$ cat src/rtl/life_scheduler.sv
// life_scheduler: paces the Game-of-Life engine against VGA frame timing.
// Launches a generation (free-run at speed+1 frames per generation, or one
// step while paused) or a pattern reload, waits for the engine, and swaps
// the displayed buffer only on the vsync falling edge so the picture never
// tears. A watchdog flags an engine that never answers.
module life_scheduler #(
    parameter int SPD_W   = 4,
    parameter int GEN_W   = 16,
    parameter int TIMEOUT = 1023
) (
    input  logic             clk,
    input  logic             reset,
    input  logic             vsync,
    input  logic             run,
    input  logic             step,
    input  logic             load,
    input  logic [SPD_W-1:0] speed,
    input  logic             eng_done,
    output logic             eng_start,
    output logic             eng_load,
    output logic             buf_swap,
    output logic [GEN_W-1:0] gen_count,
    output logic             busy,
    output logic             err
);

    // The watchdog counts cycles spent in WAIT. The error registers on the
    // edge where that count reaches TIMEOUT, so err rises exactly TIMEOUT
    // cycles after the eng_start/eng_load pulse.
    localparam int WD_W = (TIMEOUT < 2) ? 1 : $clog2(TIMEOUT + 1);
    localparam logic [WD_W-1:0] WD_LAST = WD_W'(TIMEOUT - 1);

    typedef enum logic [1:0] {
        IDLE = 2'd0,
        WAIT = 2'd1,
        HOLD = 2'd2
    } state_t;

    typedef enum logic {
        KIND_GEN  = 1'b0,
        KIND_LOAD = 1'b1
    } kind_t;

    state_t            state;
    kind_t             kind;
    logic [WD_W-1:0]   watchdog;
    logic [SPD_W-1:0]  frame_cnt;
    logic              vsync_q;
    logic              step_q;
    logic              load_q;
    logic              load_pend;
    logic              step_pend;

    logic              tick;
    logic              load_edge;
    logic              step_edge;
    logic              run_due;
    logic              due;
    logic              launch_ok;
    logic              load_launch;
    logic              gen_launch;

    // Frame counter saturates rather than wrapping, so a long pause in the
    // count can never make a pending run launch disappear.
    function automatic logic [SPD_W-1:0] sat_inc(input logic [SPD_W-1:0] v);
        logic [SPD_W-1:0] r;
        r = (&v) ? v : v + 1'b1;
        return r;
    endfunction

    // Frame tick, button edges and the launch decision.
    assign tick        = vsync_q & ~vsync;
    assign load_edge   = load & ~load_q;
    assign step_edge   = step & ~step_q & ~run;
    assign run_due     = run & (frame_cnt >= speed);
    assign due         = load_pend | run_due | (~run & step_pend);
    assign launch_ok   = tick & due & ((state == IDLE) | (state == HOLD));
    assign load_launch = launch_ok & load_pend;
    assign gen_launch  = launch_ok & ~load_pend;

    // Edge-detect history; zero at reset so a button held through reset
    // release is seen as one press.
    always_ff @(posedge clk or posedge reset) begin
        if (reset) begin
            vsync_q <= 1'b0;
            step_q  <= 1'b0;
            load_q  <= 1'b0;
        end else begin
            vsync_q <= vsync;
            step_q  <= step;
            load_q  <= load;
        end
    end

    // Pending requests: a fresh edge wins over the clear of a launch that
    // happens in the same cycle, so no press is ever lost.
    always_ff @(posedge clk or posedge reset) begin
        if (reset) begin
            load_pend <= 1'b0;
            step_pend <= 1'b0;
        end else begin
            load_pend <= (load_pend & ~load_launch) | load_edge;
            step_pend <= (step_pend & ~gen_launch) | step_edge;
        end
    end

    // Frames since the last compute launch; counts in every state, held
    // at zero while paused.
    always_ff @(posedge clk or posedge reset) begin
        if (reset) begin
            frame_cnt <= '0;
        end else if (!run) begin
            frame_cnt <= '0;
        end else if (tick) begin
            frame_cnt <= gen_launch ? '0 : sat_inc(frame_cnt);
        end
    end

    // Sequencer: launch, wait for the engine, swap at the next frame edge.
    always_ff @(posedge clk or posedge reset) begin
        if (reset) begin
            state     <= IDLE;
            kind      <= KIND_GEN;
            watchdog  <= '0;
            eng_start <= 1'b0;
            eng_load  <= 1'b0;
            buf_swap  <= 1'b0;
            gen_count <= '0;
            busy      <= 1'b0;
            err       <= 1'b0;
        end else begin
            eng_start <= 1'b0;
            eng_load  <= 1'b0;
            buf_swap  <= 1'b0;
            case (state)
                IDLE: begin
                    if (launch_ok) begin
                        eng_load  <= load_pend;
                        eng_start <= ~load_pend;
                        kind      <= load_pend ? KIND_LOAD : KIND_GEN;
                        watchdog  <= '0;
                        state     <= WAIT;
                        busy      <= 1'b1;
                    end
                end
                WAIT: begin
                    if (eng_done) begin
                        state <= HOLD;
                    end else if (watchdog == WD_LAST) begin
                        err   <= 1'b1;
                        state <= IDLE;
                        busy  <= 1'b0;
                    end else begin
                        watchdog <= watchdog + 1'b1;
                    end
                end
                HOLD: begin
                    if (tick) begin
                        buf_swap  <= 1'b1;
                        gen_count <= (kind == KIND_LOAD) ? '0 : gen_count + 1'b1;
                        if (launch_ok) begin
                            eng_load  <= load_pend;
                            eng_start <= ~load_pend;
                            kind      <= load_pend ? KIND_LOAD : KIND_GEN;
                            watchdog  <= '0;
                            state     <= WAIT;
                            busy      <= 1'b1;
                        end else begin
                            state <= IDLE;
                            busy  <= 1'b0;
                        end
                    end
                end
                default: begin
                    state <= IDLE;
                    busy  <= 1'b0;
                end
            endcase
        end
    end

endmodule

$ cat config.mk
export PLATFORM = asap7
export DESIGN_NAME = life_scheduler
export DESIGN_NICKNAME = d
export VERILOG_FILES = /design/src/rtl/life_scheduler.sv
export SDC_FILE = /design/constraint.sdc
export NUM_CORES = 1
export LEC_CHECK = 0
export ABC_AREA = 1
export BUFFER_PORTS_ARGS = -buffer_cell BUFx2_ASAP7_75t_R
export CORE_AREA = 1.2 1.2 10 10.2
export CORNER = WC
export DETAILED_ROUTE_END_ITERATION = 6
export DIE_AREA = 0 0 11.2 11.4
export GPL_TIMING_DRIVEN = 0
export MAX_ROUTING_LAYER = M5
export PLACE_DENSITY = 0.7
export SYNTH_ARGS = -nofsm -noshare
export SYNTH_HDL_FRONTEND = slang
export SYNTH_SLANG_ARGS = --single-unit
$ cat constraint.sdc
# times in ps, capacitances in fF
create_clock -name clk -period 630 [get_ports clk]
set_input_delay 31.5 -clock clk [delete_from_list [all_inputs] [get_ports clk]]
set_output_delay 31.5 -clock clk [all_outputs]
set_load 3 [all_outputs]
==> key figures, run 1 <==
Place
  • # port buffers: 31
  • Dpl ws: approximately 170 ps
  • HPWL after DPL: 481 µm
  • Area after DPL: around 45 µm²
  • Gpl congestion: 0.634

Power and ir drop
  • Peak VDD IR: around 0.0017 V
  • Power per cell area: 4390 mW/mm²
  • Leak Pwr: approximately 470 nW
  • Total chip power: a little over 0.2 mW

GRT
  • Routing usage on M4: 0.0208
  • GR peak layer: M2
  • GRT Total Usage: 0.0816
  • Number of global-route vias before repair: about 2500
  • M3 usage: 0.126
  • Pin count of the biggest net entering global routing: 20
  • First-pass GRT wire length: 1090 µm
  • GR Util M2: 0.141
  • Total grt overflow: 0

Outcome
  • Status: finished clean

Detailed routing
  • DRT Wirelength: about 620 µm
  • Iter 0 DRT Violations: between 50 and 60
  • Avg WL per Cell: about 1.4 µm
  • DRC: 0
  • ANT nets after route: 0
  • TritonRoute pass-1 iters: 2
  • Via density per instance: 5.78
  • Vias: 2570

CTS
  • Htree depth: 2
  • Setup repair bufs after CTS: 0
  • CTS tree: built
  • Worst skew pair latency: between 80 and 90 ps
  • Clock Pin Slew Worst Setup and Hold Paths: approximately 65 ps
  • Clock Path Buffers: 2
  • CTS Buf Count: 5
  • Root Buffer: BUFx2
  • Clock Sinks: 43

Worst setup path
  • Required @ worst endpoint: between 600 and 700 ps
  • CP max stage delay: roughly 130 ps
  • CP Capture Type: flop
  • CP max-delay cell: DFFASRHQNx1
  • CP max FO: 10
  • CP Class: flop to flop
  • CP top delay family: simple AND/OR/NAND/NOR gates
  • Cell Chain, Critical Path: NAND2x1 -> NOR2x1 -> OAI21x1 -> AOI21x1 -> NOR3x2 -> NOR2x2 -> NOR2x2 -> INVx5 -> BUFx12f -> OAI21x1
  • Startpoint Class: flop
  • Arrival @ worst endpoint: slightly above 500 ps
  • CP bufs+invs: 2

Yosys
  • Synth top area share: 0.424
  • Synth warnings: 1
  • Synth area leaders: DFFASRHQNx1 42%, NAND2x1 9.6%, OAI21x1 6.4%
  • Register area share after synthesis: 0.424
  • Synthesized instance count: ~280
  • Avg Inst Size Synth: approximately 0.14 µm²
  • Leading area contributor after synthesis: DFFASRHQNx1
  • Flops & latches, synth: 43
  • Cell area after synthesis: about 38 µm²
  • Netlist cell types: 30

STA
  • Worst Tran Pin Value: 131 ps
  • Hold Vio Cnt, Final: 0
  • Final setup viols: 0
  • Crit path time final: about 460 ps
  • Final Slew Violations: 0
  • Fin Setup TNS: 0 ps
  • Max frequency: about 2200 MHz
  • RSZ-0062 raised after global routing: false
  • Worst setup margin: 165 ps
  • Max transition margin: 0.590
  • Skew final: 10.4 ps
  • Final Cycle Share: 0.737

Final layout
  • Most common cell after layout, fill and taps aside: BUFx2
  • Commonest cells after routing, fill and taps aside: 54 x BUFx2, 45 x INVx1, 43 x DFFASRHQNx1, 43 x TIEHIx1, 42 x NAND2x1
  • Layout net count: between 300 and 400
  • Multi-input logic area: around 19 µm²
  • Share of layout cells above drive strength 1: 0.260
  • Sequential standard cell area: around 16 µm²
  • Ant diodes: 0
  • Final instance area: ~47 µm²
  • Layout area overhead: 21.1%
  • Fillers: around 440

Die
  • Die area: around 130 µm²
  • Starting Density: 0.509
  • Row cnt: 32
  • Core area: 75.6 µm²
  • Ports: 32
  • Die height: approximately 11 µm
  • Die extent in x: ~11 µm

Min path
  • Hold WC Path Type: input pin to flop

Job
  • # Max-Cap Violations: 0
[path summary, 6_finish.rpt]
path | startpoint | endpoint | slack, ps | cells after the start
worst max-delay path | frame_cnt[0]$_DFFE_PP0P_ | watchdog[2]$_DFFE_PP0P_ | 165 | 10
worst min-delay path | eng_done | err$_DFFE_PP0P_ | 19 | 5
worst max register to register | frame_cnt[0]$_DFFE_PP0P_ | watchdog[2]$_DFFE_PP0P_ | 165 | 10
worst min register to register | err$_DFFE_PP0P_ | err$_DFFE_PP0P_ | 82 | 1
max in group asynchronous | reset | frame_cnt[2]$_DFFE_PP0P_ | 458 | 7
min in group asynchronous | reset | gen_count[12]$_DFFE_PP0P_ | 29 | 5
[kinds of logic after synthesis]
kind of cell           Yosys count  synth area share
XOR/XNOR                         7            0.0292
buffers and inverters           58            0.0876
flip-flops                      43             0.424
other                            1           0.00114
AND/OR/NAND/NOR                121             0.299
AO/OA/AOI/OAI                   53             0.159
[metrics by stage]
| step | utilization | instances | hold slack (ps) |
|---|---|---|---|
| after global routing | 0.616 | 445 | 12.0 |
| after detailed placement | 0.594 | 422 | 40.3 |
| after global placement | 0.588 | 420 | 40.2 |
| final | 0.616 | 445 | 19.0 |
| after floorplan | - | 325 | 12.6 |
| after CTS | 0.614 | 443 | 1.58 |
[what timing repair did]
item / CTS / global route
hold buffers: 13 / 2
gates resized for setup: 0 / 0
endpoints found under the hold margin: 16 / 6
[metal layers]
layer / part of all wire / wire (µm) / vias to the layer above
M2: 0.39 / 241 / 1414
M4: 0.079 / 49 / 21
M3: 0.50 / 314 / 98
M6: 0 / 0 / 0
M1: - / - / 1037
M5: 0.029 / 18 / 0
M7: 0 / 0 / -
[cell usage after synthesis (all sizes together)]
| library cell | instances |
|---|---|
| AND2 | 10 |
| AND3 | 24 |
| AND4 | 1 |
| AO21 | 10 |
| AO22 | 1 |
| AOI21 | 12 |
| AOI22 | 2 |
| AOI221 | 2 |
| BUF | 8 |
| DFFASRHQN | 43 |
| INV | 50 |
| NAND2 | 46 |
| NAND3 | 4 |
| NOR2 | 29 |
| NOR3 | 1 |
| OA21 | 3 |
| OA211 | 1 |
| OAI21 | 21 |
| OAI22 | 1 |
| OR2 | 1 |
| OR3 | 5 |
| TIEHI | 1 |
| XOR2 | 7 |
[report_power, final]
| group | internal [mW] | switching, mW |
|---|---|---|
| combinational | 0.0394 | 0.0562 |
| sequential | 0.0661 | 0.0127 |
| clock | 0.00872 | 0.0208 |
| total | 0.114 | 0.0897 |
[final cells by class]
cell class                 count  share of cell area
buffer                         8              0.0232
clock buffer                   6             0.00939
clock inverter                 2             0.00313
inverter                      50              0.0495
multi-input combinational    181               0.403
sequential                    43               0.350
tap                           64              0.0401
tie                           43              0.0404
timing repair buffer          48              0.0820
[worst reg2reg max path: cells and delay by family (launching register included)]
| kind | cells | stage delay [ps] |
|---|---|---|
| AO/OA/AOI/OAI | 3 | 71 |
| buffers and inverters | 2 | 61 |
| flip-flops | 1 | 135 |
| AND/OR/NAND/NOR | 5 | 173 |
[sequential cells by signal (all words and copies together) (netlist names)]
register   count
gen_count     16
state          2
load_pend      1
busy           1
watchdog      10
frame_cnt      4
eng_load       1
load_q         1
err            1
step_pend      1
kind           1
eng_start      1
buf_swap       1
vsync_q        1
step_q         1
Note: power is estimated with default switching activity, not from simulation.
==> inputs of run 2 (changes only) <==
--- a/config.mk
+++ b/config.mk
@@ -13,7 +13,7 @@
 export DIE_AREA = 0 0 11.2 11.4
 export GPL_TIMING_DRIVEN = 0
 export MAX_ROUTING_LAYER = M5
-export PLACE_DENSITY = 0.7
+export PLACE_DENSITY = 0.72
 export SYNTH_ARGS = -nofsm -noshare
 export SYNTH_HDL_FRONTEND = slang
 export SYNTH_SLANG_ARGS = --single-unit
==> constraint.sdc (replaced) <==
# times in ps, capacitances in fF
create_clock -name clk -period 380 [get_ports clk]
set_input_delay 19 -clock clk [delete_from_list [all_inputs] [get_ports clk]]
set_output_delay 19 -clock clk [all_outputs]
set_load 3 [all_outputs]
==> key figures, run 2 (synthesized netlist as in run 1, its figures left out) <==
Worst setup path
  • Reg2reg start: watchdog[5]$_DFFE_PP0P_
  • CP Capture Type: flop
  • Arrival @ worst endpoint: 478 ps
  • Worst setup path startpoint: watchdog[5]$_DFFE_PP0P_
  • Startpoint Class: flop
  • CP max FO: 5
  • Required @ worst endpoint: ~430 ps
  • CP Class: flop to flop

Final layout
  • Sequential standard cell area: about 16 µm²
  • Ant diodes: 0
  • Share of layout cells above drive strength 1: 0.398
  • Most common cell after layout, fill and taps aside: BUFx2
  • Final instance area: about 52 µm²
  • Layout area overhead: 35.4%
  • Commonest cells after routing, fill and taps aside: 80 x BUFx2, 43 x DFFASRHQNx1, 43 x TIEHIx1
  • Multi-input logic area: 20.0 µm²
  • Largest Register: gen_count
  • Layout net count: about 440
  • Max FFs per register: 16
  • Largest registers: gen_count: 16 flops, watchdog: 10 flops, frame_cnt: 4 flops
  • Fillers: a little over 400

GRT
  • GRT Total Usage: 0.0859
  • First-pass GRT wire length: roughly 1100 µm
  • Number of global-route vias before repair: roughly 2600
  • Pin count of the biggest net entering global routing: 17
  • Total grt overflow: 0

Detailed routing
  • ANT nets after route: 0
  • Avg WL per Cell: 1.44 µm
  • Iter 0 DRT Violations: 31
  • Vias: between 2000 and 3000
  • TritonRoute pass-1 iters: 4
  • DRC: 0
  • Via density per instance: approximately 5.8
  • DRT Wirelength: 702 µm

CTS
  • CTS tree: built
  • Root Buffer: BUFx2
  • Clock Sinks: 43
  • Htree depth: 2
  • Clock Path Buffers: 2
  • CTS Buf Count: 5
  • Clock Pin Slew Worst Setup and Hold Paths: between 60 and 70 ps
  • Worst skew pair latency: a little over 80 ps

Place
  • Area after DPL: between 40 and 50 µm²
  • HPWL after DPL: a little under 500 µm
  • # port buffers: 31
  • Gpl congestion: roughly 0.61
  • Dpl ws: -74.2 ps

Power and ir drop
  • Power per cell area: 7650 mW/mm²
  • Peak VDD IR: 0.00257 V
  • Total chip power: 0.398 mW
  • Leak Pwr: 598 nW

STA
  • Final Cycle Share: 1.11
  • Skew final: a little over 9 ps
  • Final Slew Violations: 0
  • Max transition margin: 0.695
  • Worst Tran Pin Value: roughly 100 ps
  • Hold Vio Cnt, Final: 0
  • Max frequency: around 2400 MHz
  • Final setup viols: 20
  • Worst setup margin: -43.6 ps
  • Crit path time final: between 400 and 500 ps
  • RSZ-0062 raised after global routing: true

Min path
  • Hold WC Path Type: input pin to flop
  • Worst Hold Launch: load

Die
  • Die extent in x: roughly 11 µm
  • Core area: between 70 and 80 µm²
  • Starting Density: 0.509
  • Die area: roughly 130 µm²
  • Ports: 32
  • Die height: 11.4 µm
  • Row cnt: 32

Job
  • # Max-Cap Violations: 0

Outcome
  • Status: finished, violations left
  • Violated checks: setup timing
[run 2: power breakdown]
| group | internal [mW] | leakage [nW] | switching (mW) | total, mW |
|---|---|---|---|---|
| logic | 0.0995 | 495 | 0.113 | 0.213 |
| registers | 0.110 | 91.1 | 0.0184 | 0.128 |
| clock network | 0.0224 | 11.3 | 0.0349 | 0.0573 |
| total | 0.231 | 598 | 0.166 | 0.398 |
[run 2: timing repair]
action | in CTS | in global routing
pin swaps | 29 | 20
hold endpoints to repair | 21 | 0
hold buffers | 15 | 0
setup buffers | 27 | 17
endpoints found under the setup margin | 26 | 31
gates cloned | 1 | 0
gates resized for setup | 19 | 17
[run 2: final cells by class]
type,instances,share of cell area
Clock inverter,1,0.00168
Tie cell,43,0.0361
Clock buffer,7,0.0123
Timing Repair Buffer,93,0.148
Sequential cell,43,0.313
Buffer,7,0.0230
Inverter,50,0.0470
Multi-Input combinational cell,181,0.383
Tap cell,64,0.0358
[run 2: final timing paths]
check,end,slack (ps),depth (start not counted)
min,load_q$_DFF_PP0_,5,4
max reg2reg,watchdog[6]$_DFFE_PP0P_,-44,10
max in group asynchronous,kind$_DFFE_PP0P_,295,6
min reg2reg,err$_DFFE_PP0P_,81,1
max,watchdog[6]$_DFFE_PP0P_,-44,10
min in group asynchronous,frame_cnt[1]$_DFFE_PP0P_,14,5
[run 2: worst max-delay path: stages, from the launching register on]
cell and delay [ps]:
DFFASRHQNx1 111, NOR2x1 29, AND3x1 47, AND3x2 48
AOI21x1 24, NOR2x2 27, NOR2x2 29, INVx5 23
BUFx12f 31, NAND2x2 13, OAI21x1 12
[run 2: layer usage]
| metal | track usage | wire length [µm] |
|---|---|---|
| M2 | 0.141 | 260 |
| M3 | 0.140 | 367 |
| M4 | 0.0199 | 53 |
| M5 | 0.0187 | 20 |
| M6 | - | 0 |
| M7 | - | 0 |
[run 2: through the flow]
stage                     TNS [ps]  hold WS [ps]  utilization  std cells
after floorplan               -287         0.143            -        325
after global placement        -706          27.7        0.590        420
after detailed placement      -805          27.9        0.595        422
after CTS                     -590          3.44        0.661        473
after global routing          -998       -0.0669        0.689        489
final                         -639          5.02        0.689        489
==> inputs of run 3 (changes only) <==
--- a/config.mk
+++ b/config.mk
@@ -13,7 +13,7 @@
 export DIE_AREA = 0 0 11.2 11.4
 export GPL_TIMING_DRIVEN = 0
 export MAX_ROUTING_LAYER = M5
-export PLACE_DENSITY = 0.72
+export PLACE_DENSITY = 0.7
 export SYNTH_ARGS = -nofsm -noshare
 export SYNTH_HDL_FRONTEND = slang
 export SYNTH_SLANG_ARGS = --single-unit
==> constraint.sdc (replaced) <==
# times in ps, capacitances in fF
create_clock -name clk -period 530 [get_ports clk]
set_input_delay 26.5 -clock clk [delete_from_list [all_inputs] [get_ports clk]]
set_output_delay 26.5 -clock clk [all_outputs]
set_load 3 [all_outputs]
==> key figures, run 3 (synthesized netlist as in run 1, its figures left out) <==
Outcome
  • Status: finished clean

Die
  • Starting Density: 0.509
  • Core area: about 76 µm²
  • Ports: 32
  • Row cnt: 32
  • Die extent in x: around 11 µm
  • Die height: between 10 and 15 µm
  • Die area: ~130 µm²

Worst setup path
  • Worst r2r path cells: 10
  • Arrival @ worst endpoint: 519 ps
  • CP max stage delay: around 130 ps
  • R2r endpoint: watchdog[2]$_DFFE_PP0P_
  • CP Capture Type: flop
  • Required @ worst endpoint: 585 ps
  • CP max FO: 10
  • Setup slack, reg-to-reg: approximately 66 ps
  • Cell Chain, Critical Path: NAND2x1 -> NOR2x1 -> OAI21x1 -> AOI21x1 -> NOR3x2 -> NOR2x2 -> NOR2x2 -> INVx5 -> BUFx12f -> OAI21x1
  • CP Class: flop to flop
  • Startpoint Class: flop
  • CP max-delay cell: DFFASRHQNx1
  • Reg2reg start: frame_cnt[0]$_DFFE_PP0P_

Power and ir drop
  • Gate power share: 0.469
  • Total chip power: 0.243 mW
  • Power per cell area: roughly 5200 mW/mm²
  • NetSw: 0.107 mW
  • Sw Ratio: 0.439
  • Internal: between 0.1 and 0.15 mW
  • Leak Pwr: 466 nW
  • Register share of total power: 0.386
  • Peak VDD IR: approximately 0.0021 V
  • Clock Power Share: 0.145

Detailed routing
  • DRC: 0
  • TritonRoute pass-1 iters: 2
  • Vias: 2580
  • Via density per instance: around 5.8
  • DRT Wirelength: 625 µm
  • ANT nets after route: 0
  • Avg WL per Cell: 1.40 µm
  • Iter 0 DRT Violations: 34

Final layout
  • Share of layout cells above drive strength 1: 0.262
  • Multi-input logic area: between 15 and 20 µm²
  • Commonest cells after routing, fill and taps aside: 55 x BUFx2, 45 x INVx1, 43 x DFFASRHQNx1, 43 x TIEHIx1, 42 x NAND2x1
  • Largest Register: gen_count
  • Ant diodes: 0
  • Sequential standard cell area: 16.3 µm²
  • Most common cell after layout, fill and taps aside: BUFx2
  • Layout area overhead: 21.3%
  • Largest registers: gen_count: 16 flops, watchdog: 10 flops, frame_cnt: 4 flops
  • Max FFs per register: 16
  • Fillers: between 400 and 500
  • Layout net count: 392

Job
  • # Max-Cap Violations: 0

Place
  • Gpl congestion: ~0.63
  • Dpl ws: approximately 70 ps
  • # port buffers: 31
  • HPWL after DPL: 481 µm

CTS
  • Clock Path Buffers: 2
  • CTS tree: built
  • CTS Hold Bufs: 16
  • CTS Buf Count: 5
  • Clock Pin Slew Worst Setup and Hold Paths: about 66 ps
  • Post-cts resize count: 0
  • Clock Sinks: 43
  • Root Buffer: BUFx2
  • Setup repair bufs after CTS: 0
  • Htree depth: 2
  • Worst skew pair latency: approximately 84 ps

STA
  • Max frequency: around 2200 MHz
  • RSZ-0062 raised after global routing: false
  • Max transition margin: 0.589
  • Hold Vio Cnt, Final: 0
  • Final Slew Violations: 0
  • Skew final: between 10 and 15 ps
  • Final setup viols: 0
  • Fin Setup TNS: 0 ps
  • Worst Tran Pin Value: 131 ps
  • Worst setup margin: approximately 66 ps
  • Crit path time final: about 460 ps
  • Final Cycle Share: 0.875

Min path
  • WHS Endpoint: err$_DFFE_PP0P_
  • Worst Hold Launch: eng_done
  • Hold depth: 5
  • Hold WC Path Type: input pin to flop

GRT
  • First-pass GRT wire length: 1100 µm
  • Pin count of the biggest net entering global routing: 20
  • Number of global-route vias before repair: about 2500
  • Total grt overflow: 0
  • GRT Total Usage: 0.0823
-- run 3: changes by cell type in the layout (fill, tap and decap cells not counted), sizes merged --
cell | previous run | this run
INV | 51 | 52
BUF | 107 | 63
-- run 3: layer usage --
metal,vias to the layer above,global-route usage,wire length (µm)
M1,1039,-,-
M2,1420,0.144,245
M3,100,0.126,310
M4,21,0.0208,50
M5,0,0.0177,19
M6,0,-,0
M7,-,-,0
-- run 3: worst max-delay path: cells and delay by family (launching register included) --
family / cells / cell delay [ps]
buffers and inverters: 2 / 60
and+or+nand+nor: 5 / 170
DFF: 1 / 135
AOI/OAI and AO/OA: 3 / 68
-- run 3: cell type report --
class                      instances  area share
timing repair buffer              49      0.0834
tap                               64      0.0400
clock buffer                       6     0.00938
multi-input combinational        181       0.402
tie                               43      0.0403
inverter                          50      0.0494
buffer                             8      0.0231
clock inverter                     2     0.00313
sequential                        43       0.349
-- run 3: worst max-delay path by stage --
stage,depth (start not counted),endpoint,from,slack (ps)
6_report,10,watchdog[2]$_DFFE_PP0P_,frame_cnt[0]$_DFFE_PP0P_,66
5_1_grt,10,watchdog[4]$_DFFE_PP0P_,frame_cnt[0]$_DFFE_PP0P_,41
4_1_cts,10,watchdog[2]$_DFFE_PP0P_,frame_cnt[0]$_DFFE_PP0P_,64
3_5_place_dp,10,watchdog[8]$_DFFE_PP0P_,frame_cnt[0]$_DFFE_PP0P_,70
3_3_place_gp,10,watchdog[2]$_DFFE_PP0P_,frame_cnt[0]$_DFFE_PP0P_,73
2_1_floorplan,10,watchdog[4]$_DFFE_PP0P_,frame_cnt[0]$_DFFE_PP0P_,105
-- run 3: per-stage QoR --
stage | instance area [µm²] | hold slack (ps) | instances | utilization
finish | 46.7 | 13.6 | 446 | 0.617
global route | 46.7 | 6.97 | 446 | 0.617
CTS | 46.7 | 9.72 | 446 | 0.617
detailed placement | 44.9 | 35.3 | 422 | 0.594
global placement | 44.4 | 35.2 | 420 | 0.588
floorplan | 40.3 | 7.64 | 325 | -
-- run 3: power by group through the flow --
stage          Clock (mW)  Combinational, mW  Sequential [mW]
2_1_floorplan           0             0.0930           0.0939
3_3_place_gp            0              0.112           0.0957
6_report           0.0351              0.114           0.0939
4_1_cts            0.0359              0.115           0.0940
3_5_place_dp            0              0.113           0.0959
5_1_grt            0.0385              0.121           0.0952
